**src/rtl/sr595_chain_ctrl.sv**
```systemverilog
`default_nettype none
// ============================================================================
//  Module   : sr595_chain_ctrl
//  Purpose  : Drives a daisy chain of N_CHIPS 74LV595 shift/storage registers.
//             Accepts a parallel frame on a valid/ready handshake, shifts it
//             out MSB-first on SER/SRCLK at a divided rate, pulses RCLK to
//             latch it, and manages SRCLRn (cleared at init) and OEn.
//  Options  : `define SR595_READBACK_EN captures QH of the last chip while
//             shifting and presents the previous chain contents on rd_data.
//  Revision : 1.0 - initial release
// ============================================================================
module sr595_chain_ctrl #(
    parameter int N_CHIPS = 2,
    parameter int CLK_DIV = 2
) (
    input  logic                   clk,
    input  logic                   rst,
    input  logic                   in_valid,
    output logic                   in_ready,
    input  logic [8*N_CHIPS-1:0]   in_data,
    input  logic                   out_enable,
    output logic                   done,
    output logic                   sr_ser,
    output logic                   sr_srclk,
    output logic                   sr_rclk,
    output logic                   sr_srclrn,
    output logic                   sr_oen,
    input  logic                   sr_qh,
    output logic [8*N_CHIPS-1:0]   rd_data
);

    localparam int W  = 8 * N_CHIPS;
    localparam int PW = (CLK_DIV > 1) ? $clog2(CLK_DIV) : 1;
    localparam int BW = $clog2(W);
    localparam logic [PW-1:0] PH_LAST = PW'(CLK_DIV - 1);

    typedef enum logic [2:0] {
        S_INIT_LO    = 3'd0,
        S_INIT_HI    = 3'd1,
        S_INIT_LATCH = 3'd2,
        S_IDLE       = 3'd3,
        S_SHIFT_LO   = 3'd4,
        S_SHIFT_HI   = 3'd5,
        S_LATCH      = 3'd6
    } state_t;

    state_t          state_q, state_d;
    logic [PW-1:0]   phase_q, phase_d;
    logic [BW-1:0]   bit_q, bit_d;
    logic [W-1:0]    data_q, data_d;
    logic            init_done_q, init_done_d;
    logic            in_ready_q, in_ready_d;
    logic            done_q, done_d;
    logic            ser_q, ser_d;
    logic            srclk_q, srclk_d;
    logic            rclk_q, rclk_d;
    logic            srclrn_q, srclrn_d;
    logic            oen_q, oen_d;
    logic            phase_last;

    assign phase_last = (phase_q == PH_LAST);

    // State, sequencing and registered pin outputs
    always_ff @(posedge clk) begin
        if (rst) begin
            state_q     <= S_INIT_LO;
            phase_q     <= '0;
            bit_q       <= '0;
            data_q      <= '0;
            init_done_q <= 1'b0;
            in_ready_q  <= 1'b0;
            done_q      <= 1'b0;
            ser_q       <= 1'b0;
            srclk_q     <= 1'b0;
            rclk_q      <= 1'b0;
            srclrn_q    <= 1'b0;
            oen_q       <= 1'b1;
        end else begin
            state_q     <= state_d;
            phase_q     <= phase_d;
            bit_q       <= bit_d;
            data_q      <= data_d;
            init_done_q <= init_done_d;
            in_ready_q  <= in_ready_d;
            done_q      <= done_d;
            ser_q       <= ser_d;
            srclk_q     <= srclk_d;
            rclk_q      <= rclk_d;
            srclrn_q    <= srclrn_d;
            oen_q       <= oen_d;
        end
    end

    // Next-state logic; pin values are decoded from the next state so each
    // registered output lines up with the state it belongs to
    always_comb begin
        state_d     = state_q;
        phase_d     = phase_last ? '0 : phase_q + PW'(1);
        bit_d       = bit_q;
        data_d      = data_q;
        init_done_d = init_done_q;

        case (state_q)
            S_INIT_LO: begin
                if (phase_last) state_d = S_INIT_HI;
            end
            S_INIT_HI: begin
                if (phase_last) state_d = S_INIT_LATCH;
            end
            S_INIT_LATCH: begin
                if (phase_last) begin
                    state_d     = S_IDLE;
                    init_done_d = 1'b1;
                end
            end
            S_IDLE: begin
                phase_d = '0;
                if (in_valid && in_ready_q) begin
                    data_d  = in_data;
                    bit_d   = BW'(W - 1);
                    state_d = S_SHIFT_LO;
                end
            end
            S_SHIFT_LO: begin
                if (phase_last) state_d = S_SHIFT_HI;
            end
            S_SHIFT_HI: begin
                if (phase_last) begin
                    if (bit_q == '0) begin
                        state_d = S_LATCH;
                    end else begin
                        bit_d   = bit_q - BW'(1);
                        data_d  = {data_q[W-2:0], 1'b0};
                        state_d = S_SHIFT_LO;
                    end
                end
            end
            S_LATCH: begin
                if (phase_last) state_d = S_IDLE;
            end
            default: begin
                state_d = S_INIT_LO;
                phase_d = '0;
            end
        endcase

        in_ready_d = (state_d == S_IDLE);
        srclk_d    = (state_d == S_INIT_HI) || (state_d == S_SHIFT_HI);
        rclk_d     = (state_d == S_INIT_LATCH) || (state_d == S_LATCH);
        srclrn_d   = !((state_d == S_INIT_LO) || (state_d == S_INIT_HI));
        done_d     = (state_d == S_LATCH) && (phase_d == PH_LAST);
        // SER only moves when entering/within SHIFT_LO, so it is stable at every SRCLK rise
        ser_d      = (state_d == S_SHIFT_LO) ? data_d[W-1] : ser_q;
        oen_d      = init_done_d ? ~out_enable : 1'b1;
    end

    assign in_ready  = in_ready_q;
    assign done      = done_q;
    assign sr_ser    = ser_q;
    assign sr_srclk  = srclk_q;
    assign sr_rclk   = rclk_q;
    assign sr_srclrn = srclrn_q;
    assign sr_oen    = oen_q;

`ifdef SR595_READBACK_EN
    logic [W-1:0] cap_q, cap_d;
    logic [W-1:0] rd_q, rd_d;

    // QH is sampled just before each SRCLK rise; the first sample is the old MSB
    always_comb begin
        cap_d = cap_q;
        rd_d  = rd_q;
        if (state_q == S_SHIFT_LO && phase_last) cap_d = {cap_q[W-2:0], sr_qh};
        if (done_d) rd_d = cap_q;
    end

    // Capture and readback registers
    always_ff @(posedge clk) begin
        if (rst) begin
            cap_q <= '0;
            rd_q  <= '0;
        end else begin
            cap_q <= cap_d;
            rd_q  <= rd_d;
        end
    end

    assign rd_data = rd_q;
`else
    logic unused_qh;
    assign unused_qh = sr_qh;
    assign rd_data   = '0;
`endif

endmodule
`default_nettype wire

```
**config.mk**
```make
export PLATFORM = asap7
export DESIGN_NAME = sr595_chain_ctrl
export DESIGN_NICKNAME = d
export VERILOG_FILES = /design/src/rtl/sr595_chain_ctrl.sv
export SDC_FILE = /design/constraint.sdc
export NUM_CORES = 1
export LEC_CHECK = 0
export BUFFER_PORTS_ARGS = -buffer_cell BUFx2_ASAP7_75t_R
export CAP_MARGIN = 30
export CORE_MARGIN = 1.2
export CORE_UTILIZATION = 35
export CORNER = WC
export DETAILED_ROUTE_END_ITERATION = 8
export GPL_ROUTABILITY_DRIVEN = 1
export SYNTH_ARGS = -nofsm -noshare
export SYNTH_HDL_FRONTEND = slang
export SYNTH_SLANG_ARGS = --single-unit
export TNS_END_PERCENT = 20
```
**constraint.sdc**
```tcl
# times in ps, capacitances in fF
create_clock -name clk -period 410 [get_ports clk]
set_input_delay 20.5 -clock clk [delete_from_list [all_inputs] [get_ports clk]]
set_output_delay 20.5 -clock clk [all_outputs]
set_load 2 [all_outputs]
```
==> qor.yml, run 1 <==
run_status: "complete, no violations"
hold_slack_ps: 6.132
cts.reportedPaths.clkPinSlew_ps: 52
hold_violations: 0
rows: 29
io-pin-count: 44
clk_path_buf_depth: 2
yosys.area_share.xor_xnor_pct: 0
htree_levels: 2
drc: 0
cap_viol_max_count: 0
die_y_microns: 10.49
timing.final.crit_share_pct: 96.48
timing.critical_path.fanout_max: 9
standby_leakage_power_nw: 355.4
grt_first_pass_wirelength_microns: 626
layout.cells.non_filler: 292
antenna_cells_inserted: 0
portBuffers: 26
area_growth_syn_to_layout_pct: 21.40
stdcell_area_sq_um: 27.79
crit-reg2reg-launch: "state_q[1]"
cts_tree: "built"
global_router_s_overall_resource_usage_pct: 4.446
fp.dieW_microns: 10.49
critPathLaunchType: "flop"
via_count_of_the_first_global_routing_pass: 1542
synth.distinct_cells: 29
power_density_cells_nw_per_um2: 5479
post_synth_instance_area_sq_um: 22.89
arrival_ps: 452
min_delay_path_depth: 5
final_common_cell: "BUFx2_ASAP7_75t_R"
clock_tree.root_cell: "BUFx2_ASAP7_75t_R"
max_freq_mhz: 2528
reg2reg_setup_slack_ps: 14
r2r_cells: 6
r2r_end: "sr_ser"
final.fill_count: 349
crit_path_end_kind: "flop"
final-max-slew-violation-count: 0
ys_seq_elements: 32
drt-wirelength-per-cell_microns: 1.295
net_total_in_the_final_layout: 254
commonest_cells_after_routing_fill_and_taps_aside: "BUFx2_ASAP7_75t_R, INVx1_ASAP7_75t_R, DFFHQNx1_ASAP7_75t_R"
crit_type: "flop to flop"
cts-buffers-inserted: 5
post_synth_fa_ha_maj_area_fraction_pct: 0
totalPowerFinal_mw: 0.1523
clkSinkCount: 32
synth_compound_area_share_pct: 25.03
final_antenna_net_count: 0
power.ir.vdd_worst_v: 0.001818
power.share.sequential_pct: 48.8
grt_max_degree: 17
critical_hold_path_startpoint: "in_data[4]"
gp_routability_congestion: 0.4819
hold_path_end: "data_q[4]"
power.clock.fraction_pct: 42.0
cts.repair_timing.setup_buffer_count: 0
swShare_pct: 22.76
syn_inst: 188
maxSlewHeadroom_pct: 67.43
totalNegativeSetupSlack_ps: 0
yosys.area_share.simple_pct: 17.20
synth_top_area_share_pct: 40.76
rsz0062_at_grt: "no"
fp.dieArea_sq_um: 110.0
clock_latency_ps: 78
setup_viol: 0
hold_path.class: "primary input to flop"
synth_top_cells_by_area: "DFFHQNx1_ASAP7_75t_R, OA22x2_ASAP7_75t_R, OA21x2_ASAP7_75t_R"
clock-skew-final_ps: 7.899
total_vias_in_the_final_route: 1484
dpl.hpwl_microns: 283.3
netlist.top_cell.by_area: "DFFHQNx1_ASAP7_75t_R"
total_switching_power_mw: 0.03465
cell_internal_pwr_mw: 0.1172
drive_above_1_share_pct: 43.16
tightest_slew_ps: 104.2
synth_comb_area_leader: "compound AO/OA/AOI/OAI gates"
period_minus_slack_ps: 395.5
logic_pwr_share_pct: 9.1
numPlacedInstances: 277
floorplan.core_area_sq_um: 62.58
drt-vias-per-instance: 5.082
floorplan.initialDensity_pct: 36.58
totalWireLength_microns: 378
firstDrtPassIters: 3
syn-mean-instance-area_sq_um: 0.1218
global_route.overflow_total: 0
synth.yosys.seq_area_share_pct: 40.76
place_area_sq_um: 26.19
first_iter_violations: 24
cp_data_required_time_ps: 467
synth-warning-count: 1
logic make-up (layout without fill, tap and decap cells):
logic type,count (synthesis),after routing
DFF,32,32
AOI/OAI and AO/OA,49,49
and+or+nand+nor,42,42
other,1,16
buffers and inverters,64,95
sequential cells by signal, indices dropped and copies added, names as in the netlist:
register     count
sr_rclk          1
sr_srclrn        1
bit_q            4
phase_last       1
sr_ser           1
sr_oen           1
done             1
sr_srclk         1
data_q          16
in_ready         1
init_done_q      1
state_q          3
layer usage:
layer	up-vias	wire length (microns)	global-route usage, %
M1	667	-	-
M2	725	156	9.189
M3	59	166	7.928
M4	33	23	1.827
M5	0	32	3.069
M6	0	0	0
M7	-	0	0
how the worst max path moves through the flow:
stage                           from       end  slack, ps  cells after the start
after floorplan           state_q[1]  bit_q[0]         14                      6
after global placement      bit_q[2]    sr_ser         21                      6
after detailed placement    bit_q[2]    sr_ser         21                      6
after CTS                 state_q[1]    sr_ser         14                      6
after global routing      state_q[1]    sr_ser       0.09                      6
final                     state_q[1]    sr_ser         14                      6
through the flow:
step	setup WS, ps	util (%)
6_report	14.45	44.41
5_1_grt	0.08743	44.41
2_1_floorplan	14.15	-
3_5_place_dp	21.24	41.85
3_3_place_gp	20.99	41.85
4_1_cts	13.64	44.15
synth_stat cells:
cell	number
BUFx5_ASAP7_75t_R	1
AND2x2_ASAP7_75t_R	2
AND5x1_ASAP7_75t_R	1
OA22x2_ASAP7_75t_R	16
AND4x2_ASAP7_75t_R	1
AO21x1_ASAP7_75t_R	9
OR3x1_ASAP7_75t_R	5
BUFx2_ASAP7_75t_R	20
BUFx3_ASAP7_75t_R	2
NAND2x1_ASAP7_75t_R	5
OA21x2_ASAP7_75t_R	17
BUFx6f_ASAP7_75t_R	1
AND3x1_ASAP7_75t_R	2
NAND2x2_ASAP7_75t_R	1
INVx1_ASAP7_75t_R	36
INVx2_ASAP7_75t_R	1
OR5x1_ASAP7_75t_R	1
OR4x1_ASAP7_75t_R	1
OR5x2_ASAP7_75t_R	1
OA211x2_ASAP7_75t_R	3
BUFx4f_ASAP7_75t_R	2
NOR2x1_ASAP7_75t_R	19
AOI21x1_ASAP7_75t_R	3
OR4x2_ASAP7_75t_R	1
TIELOx1_ASAP7_75t_R	1
DFFHQNx1_ASAP7_75t_R	32
INVx4_ASAP7_75t_R	1
AOI211x1_ASAP7_75t_R	1
AND4x1_ASAP7_75t_R	2
final cells by class:
cell class | count | area, sq um | share of cell area (%)
Clock buffer | 7 | 1.006 | 3.620
Clock inverter | 1 | 0.07290 | 0.2623
Inverter | 38 | 1.720 | 6.191
Multi-Input combinational cell | 91 | 9.667 | 34.78
Sequential cell | 32 | 9.331 | 33.58
Tap cell | 58 | 1.691 | 6.086
Tie cell | 16 | 0.6998 | 2.518
Timing Repair Buffer | 49 | 3.601 | 12.96
worst max-delay path: stages, from the launching register on:
cell                  delay [ps]
DFFHQNx1_ASAP7_75t_R         111
INVx4_ASAP7_75t_R             18
OR5x2_ASAP7_75t_R             99
BUFx2_ASAP7_75t_R             53
OA22x2_ASAP7_75t_R            45
OA21x2_ASAP7_75t_R            31
AOI21x1_ASAP7_75t_R           17
power groups by stage:
stage | combinational (mW) | sequential, mW | clock, mW
final | 0.0139 | 0.0744 | 0.0640
after global routing | 0.0148 | 0.0745 | 0.0675
after CTS | 0.0136 | 0.0744 | 0.0652
after detailed placement | 0.0131 | 0.0776 | 0
after global placement | 0.0131 | 0.0776 | 0
after floorplan | 0.0108 | 0.0777 | 0
what timing repair did:
| action | 4_1_cts | 5_1_grt |
|---|---|---|
| hold endpoints to repair | 10 | 2 |
| resized for setup | 0 | 1 |
| endpoints found under the setup margin | 0 | 2 |
| hold buffers | 5 | 2 |
Note: power is estimated with default switching activity, not from simulation.
==> run 2, diff against run 1 <==
--- a/config.mk
+++ b/config.mk
@@ -12,6 +12,7 @@
 export CORNER = WC
 export DETAILED_ROUTE_END_ITERATION = 8
 export GPL_ROUTABILITY_DRIVEN = 1
+export PLACE_DENSITY = 0.63
 export SYNTH_ARGS = -nofsm -noshare
 export SYNTH_HDL_FRONTEND = slang
 export SYNTH_SLANG_ARGS = --single-unit
==> run 2 against run 1 <==
- clock power is 34% lower
- setup slack worse by 4.9 ps
- non-clock buffer count stayed put
- count of clock-buffer cells in the layout stayed put
- critical path depth stayed put
- cell area is 1.0% lower
- sequential power hardly changed
- critical path type unchanged
==> qor.yml, run 2 (synthesis gave the netlist of run 1 again) <==
run_status: "complete, no violations"
postCtsResizedCells: 0  # unchanged
firstDrtPassIters: 4  # +1
timing.critical_path.buf_inv: 2  # unchanged
cts_tree: "built"
crit_type: "flop to flop"
clk_path_buf_depth: 2  # unchanged
global_route.overflow_total: 0  # unchanged
drt-wirelength-per-cell_microns: 1.282  # -0.98%
area_growth_syn_to_layout_pct: 20.13
hold_slack_ps: 7.903  # +1.771 ps
totalPowerFinal_mw: 0.1306  # -14%
top_register: "data_q"
final_antenna_net_count: 0  # unchanged
totalNegativeSetupSlack_ps: 0  # unchanged
critPathLaunchType: "flop"
period_minus_slack_ps: 400.5  # +4.946 ps
swShare_pct: 23.91  # +1.2 points
standby_leakage_power_nw: 355.5  # about the same
layout.cells.non_filler: 291  # -0.34%
cts.reportedPaths.clkPinSlew_ps: 45  # -8 ps
crit-reg2reg-launch: "state_q[1]"
drc: 0  # unchanged
net_total_in_the_final_layout: 254  # unchanged
timing.critical_path.slowest_stage_cell: "OR5x2_ASAP7_75t_R"
total_vias_in_the_final_route: 1512  # +1.9%
crit_path_end_kind: "flop"
numPlacedInstances: 277  # unchanged
htree_levels: 2  # unchanged
dpl.hpwl_microns: 281.1  # -0.78%
final-max-slew-violation-count: 0  # unchanged
layout_top_registers: "data_q (16), bit_q (4), state_q (3)"
timing.critical_path.max_delay_family: "simple AND/OR/NAND/NOR gates"
max_freq_mhz: 2497  # -1.2%
commonest_cells_after_routing_fill_and_taps_aside: "BUFx2_ASAP7_75t_R, INVx1_ASAP7_75t_R, DFFHQNx1_ASAP7_75t_R"
via_count_of_the_first_global_routing_pass: 1516  # -1.7%
total_switching_power_mw: 0.03123  # -9.9%
timing.critical_path.fanout_max: 10  # +1
crit_path_cell_trace: "INVx4 -> OR5x2 -> BUFx6f -> OA22x2 -> OA21x2 -> AOI21x1"
critical_hold_path_startpoint: "rst"
power.ir.vdd_worst_v: 0.001040  # -43%
io-pin-count: 44  # unchanged
hold_violations: 0  # unchanged
clock_latency_ps: 75  # -3 ps
fp.dieW_microns: 10.49  # unchanged
gp_routability_congestion: 0.4713  # -2.2%
arrival_ps: 454  # about the same
totalWireLength_microns: 373  # -1.3%
timing.final.crit_share_pct: 97.68  # +1.2 points
cap_viol_max_count: 0  # unchanged
setup_viol: 0  # unchanged
final_common_cell: "BUFx2_ASAP7_75t_R"
drive_above_1_share_pct: 42.92  # -0.24 points
power_density_cells_nw_per_um2: 4750  # -13%
hold_path.class: "primary input to flop"
logic_pwr_share_pct: 10.4  # +1.3 points
die_y_microns: 10.49  # unchanged
cts-buffers-inserted: 5  # unchanged
cp_slowest_stage_delay_ps: 115  # +4 ps
cell_internal_pwr_mw: 0.09903  # -16%
antenna_cells_inserted: 0  # unchanged
clkSinkCount: 32  # unchanged
fp.dieArea_sq_um: 110.0  # unchanged
first_iter_violations: 26  # +8.3%
floorplan.initialDensity_pct: 36.58  # unchanged
cp-startpoint: "state_q[1]"
clock_tree.root_cell: "BUFx2_ASAP7_75t_R"
cp_data_required_time_ps: 463  # -4 ps
rsz0062_at_grt: "yes"
maxSlewHeadroom_pct: 63.67  # -3.8 points
floorplan.core_area_sq_um: 62.58  # unchanged
grt_max_degree: 16  # -1
global_router_s_overall_resource_usage_pct: 4.401  # -0.046 points
number_of_flip_flops_under_the_largest_register_name: 16  # unchanged
drt-vias-per-instance: 5.196  # +2.2%
rows: 29  # unchanged
power.clock.fraction_pct: 32.6  # -9.4 points
clock-skew-final_ps: 6.619  # -1.280 ps
power.share.sequential_pct: 57.0  # +8.2 points
tightest_slew_ps: 116.3  # +12.04 ps
portBuffers: 26  # unchanged
grt_first_pass_wirelength_microns: 619  # -1.1%
run 2: cell types whose count changed in the layout (fill, tap and decap cells not counted), sizes merged:
cell / before / now
INV: 39 / 38
run 2: worst paths after layout:
check	end	slack (ps)	cells after the start
worst max-delay path	sr_ser	10	6
worst min-delay path	data_q[14]	8	3
worst max register to register	sr_ser	10	6
worst min register to register	init_done_q	75	1
run 2: worst min-delay path, cell delays in order:
cell                delay (ps)
BUFx2_ASAP7_75t_R           19
BUFx2_ASAP7_75t_R           44
NOR2x1_ASAP7_75t_R          25
run 2: routing by layer:
metal  global-route usage [%]  wire length [microns]  vias to the layer above
M7                          0                      0                        -
M6                          0                      0                        0
M5                      2.425                     27                        0
M4                      2.338                     30                       30
M3                      7.984                    166                       63
M2                      8.984                    149                      753
M1                          -                      -                      666
run 2: area by class of cell:
cell class,instances,area [sq um]
Clock buffer,7,0.6415
Timing Repair Buffer,49,3.747
Sequential cell,32,9.331
Fill cell,346,35.08
Tap cell,58,1.691
Inverter,38,1.720
Multi-Input combinational cell,91,9.667
Tie cell,16,0.6998
run 2: power by group through the flow:
stage               clock network, mW  logic (mW)  registers (mW)
floorplan                           0      0.0108          0.0777
global placement                    0      0.0131          0.0776
detailed placement                  0      0.0131          0.0776
CTS                            0.0437      0.0136          0.0744
global route                   0.0462      0.0146          0.0745
finish                         0.0425      0.0136          0.0745
run 2: timing repair:
item / in CTS / in global routing
setup endpoints to repair: 0 / 14
hold buffers: 5 / 0
endpoints found under the hold margin: 6 / 0
setup buffers: 0 / 2
run 2: stage by stage:
step	util (%)	setup slack, ps	area (sq um)
after floorplan	-	14.15	23.55
after global placement	42.08	12.77	26.33
after detailed placement	42.08	14.53	26.33
after CTS	43.69	8.108	27.34
after global routing	43.94	-0.8771	27.50
final	43.94	9.505	27.50
==> run 3, diff against run 2 <==
--- a/config.mk
+++ b/config.mk
@@ -7,11 +7,13 @@
 export LEC_CHECK = 0
 export BUFFER_PORTS_ARGS = -buffer_cell BUFx2_ASAP7_75t_R
 export CAP_MARGIN = 30
+export CORE_ASPECT_RATIO = 1.4
 export CORE_MARGIN = 1.2
 export CORE_UTILIZATION = 35
 export CORNER = WC
 export DETAILED_ROUTE_END_ITERATION = 8
 export GPL_ROUTABILITY_DRIVEN = 1
+export MAX_ROUTING_LAYER = M5
 export PLACE_DENSITY = 0.63
 export SYNTH_ARGS = -nofsm -noshare
 export SYNTH_HDL_FRONTEND = slang
==> constraint.sdc (replaced) <==
# times in ps, capacitances in fF
create_clock -name clk -period 390 [get_ports clk]
set_input_delay 19.5 -clock clk [delete_from_list [all_inputs] [get_ports clk]]
set_output_delay 19.5 -clock clk [all_outputs]
set_load 2 [all_outputs]
==> run 3 against run 2 <==
- critical path depth unchanged
- fmax up 5.3%
- via count up 3.1%
- flip-flop and latch count unchanged
- first-iteration DRC count down 88%
- global-route usage up 1.7 points
- final cell count up 4.8%
- clock power up 4%
- power up 4.8%
==> qor.yml, run 3 (synthesis gave the netlist of run 1 again) <==
io-pin-count: 44  # unchanged
stdcell_area_sq_um: 28.17  # +2.4%
grt_first_pass_wirelength_microns: 671  # +8.4%
rsz0062_at_grt: "yes"
crit_path_end_kind: "flop"
clock_tree.root_cell: "BUFx2_ASAP7_75t_R"
cap_viol_max_count: 0  # unchanged
tightest_slew_ps: 107.8  # -8.465 ps
hold_path.class: "primary input to flop"
antenna_cells_inserted: 0  # unchanged
total_vias_in_the_final_route: 1559  # +3.1%
run_status: "complete, no violations"
htree_levels: 2  # unchanged
cp_data_required_time_ps: 442  # -21 ps
clock_latency_ps: 74  # about the same
number_of_flip_flops_under_the_largest_register_name: 16  # unchanged
final-max-slew-violation-count: 0  # unchanged
clk_path_buf_depth: 2  # unchanged
setup_viol: 0  # unchanged
cell_internal_pwr_mw: 0.1041  # +5.1%
clock-skew-final_ps: 7.251  # +0.6321 ps
rows: 34  # +17%
timing.critical_path.fanout_max: 10  # unchanged
power.ir.vdd_worst_v: 0.001488  # +43%
grt_max_degree: 15  # -1
cts.reportedPaths.clkPinSlew_ps: 44  # about the same
firstDrtPassIters: 2  # -2
critPathLaunchType: "flop"
gp_routability_congestion: 0.4806  # +2.0%
global_router_s_overall_resource_usage_pct: 6.065  # +1.7 points
totalWireLength_microns: 389  # +4.3%
swShare_pct: 23.70  # -0.21 points
commonest_cells_after_routing_fill_and_taps_aside: "BUFx2_ASAP7_75t_R, INVx1_ASAP7_75t_R, DFFHQNx1_ASAP7_75t_R"
via_count_of_the_first_global_routing_pass: 1598  # +5.4%
standby_leakage_power_nw: 366.3  # +3.1%
area_growth_syn_to_layout_pct: 23.06
first_iter_violations: 3  # -88%
drt-wirelength-per-cell_microns: 1.275  # -0.50%
top_register: "data_q"
floorplan.initialDensity_pct: 36.94  # +0.36 points
place_area_sq_um: 26.65  # +1.2%
fp.dieArea_sq_um: 110.5  # +0.49%
net_total_in_the_final_layout: 258  # +1.6%
drive_above_1_share_pct: 43.88  # +0.96 points
fp.dieW_microns: 9.234  # -12%
layout_top_registers: "data_q (16), bit_q (4), state_q (3)"
max_freq_mhz: 2628  # +5.3%
dpl.hpwl_microns: 299.1  # +6.4%
power_density_cells_nw_per_um2: 4861  # +2.3%
drt-vias-per-instance: 5.111  # -1.6%
total_switching_power_mw: 0.03246  # +3.9%
cts-buffers-inserted: 5  # unchanged
totalPowerFinal_mw: 0.1369  # +4.8%
drc: 0  # unchanged
clkSinkCount: 32  # unchanged
power.share.sequential_pct: 57.1  # about the same
die_y_microns: 11.97  # +14%
final_antenna_net_count: 0  # unchanged
floorplan.core_area_sq_um: 61.97  # -0.98%
final_common_cell: "BUFx2_ASAP7_75t_R"
global_route.overflow_total: 0  # unchanged
logic_pwr_share_pct: 10.6  # +0.2 points
final.fill_count: 356  # +2.9%
timing.final.crit_share_pct: 97.57  # -0.12 points
hold_violations: 0  # unchanged
arrival_ps: 432  # -21 ps
portBuffers: 26  # unchanged
crit_type: "flop to flop"
maxSlewHeadroom_pct: 66.31  # +2.6 points
cts_tree: "built"
period_minus_slack_ps: 380.5  # -19.99 ps
power.clock.fraction_pct: 32.3  # -0.3 points
-- run 3: changes by cell type in the layout (fill, tap and decap cells not counted), sizes merged --
cell / delta
BUF: +4
-- run 3: what timing repair did --
item,in CTS,in global routing
endpoints found under the hold margin,2,0
resized for setup,0,4
endpoints found under the setup margin,0,16
setup buffers,0,6
hold buffers,4,0
-- run 3: routing by layer --
metal / routed length, microns / vias up / GRT usage (%)
M5: 27 / 0 / 2.415
M2: 154 / 791 / 9.242
M7: 0 / - / -
M4: 18 / 27 / 1.345
M1: - / 674 / -
M3: 189 / 67 / 9.663
M6: 0 / 0 / -
-- run 3: metrics by stage --
step	worst slack (ps)	hold slack [ps]	utilization (%)	TNS [ps]	std cells
floorplan	-3.545	12.76	-	-28.30	203
global placement	8.616	36.77	43.01	0	288
detailed placement	8.315	37.18	43.01	0	288
CTS	1.389	3.719	44.52	0	299
global route	-1.998	3.396	45.46	-3.223	305
finish	9.491	5.497	45.46	0	305
-- run 3: path summary, 6_finish.rpt --
| path | startpoint | to | slack (ps) | cells after the start |
|---|---|---|---|---|
| max | state_q[2] | data_q[15] | 9 | 6 |
| min | rst | data_q[15] | 5 | 2 |
| max reg2reg | state_q[2] | data_q[15] | 9 | 6 |
| min reg2reg | init_done_q | init_done_q | 75 | 1 |
-- run 3: final cells by class --
class | instances | area, sq um | area share (%)
flip-flops and latches | 32 | 9.331 | 33.13
repair buffers | 53 | 4.126 | 14.65
well taps | 68 | 1.983 | 7.039
clock buffers | 7 | 0.6415 | 2.277
multi-input cells | 91 | 9.667 | 34.32
inverters | 38 | 1.720 | 6.108
tie cells | 16 | 0.6998 | 2.484
-- run 3: worst max-delay path: stages, from the launching register on --
cell,delay [ps]
DFFHQNx1_ASAP7_75t_R,93
BUFx3_ASAP7_75t_R,40
OR5x2_ASAP7_75t_R,96
BUFx6f_ASAP7_75t_R,42
OA22x2_ASAP7_75t_R,40
OA21x2_ASAP7_75t_R,31
NOR2x1_ASAP7_75t_R,16
-- run 3: power by group through the flow --
stage | clock network [mW] | registers, mW | logic, mW
4_1_cts | 0.0455 | 0.0783 | 0.0143
3_5_place_dp | 0 | 0.0816 | 0.0138
6_report | 0.0442 | 0.0782 | 0.0145
5_1_grt | 0.0483 | 0.0782 | 0.0154
2_1_floorplan | 0 | 0.0817 | 0.0114
3_3_place_gp | 0 | 0.0815 | 0.0138
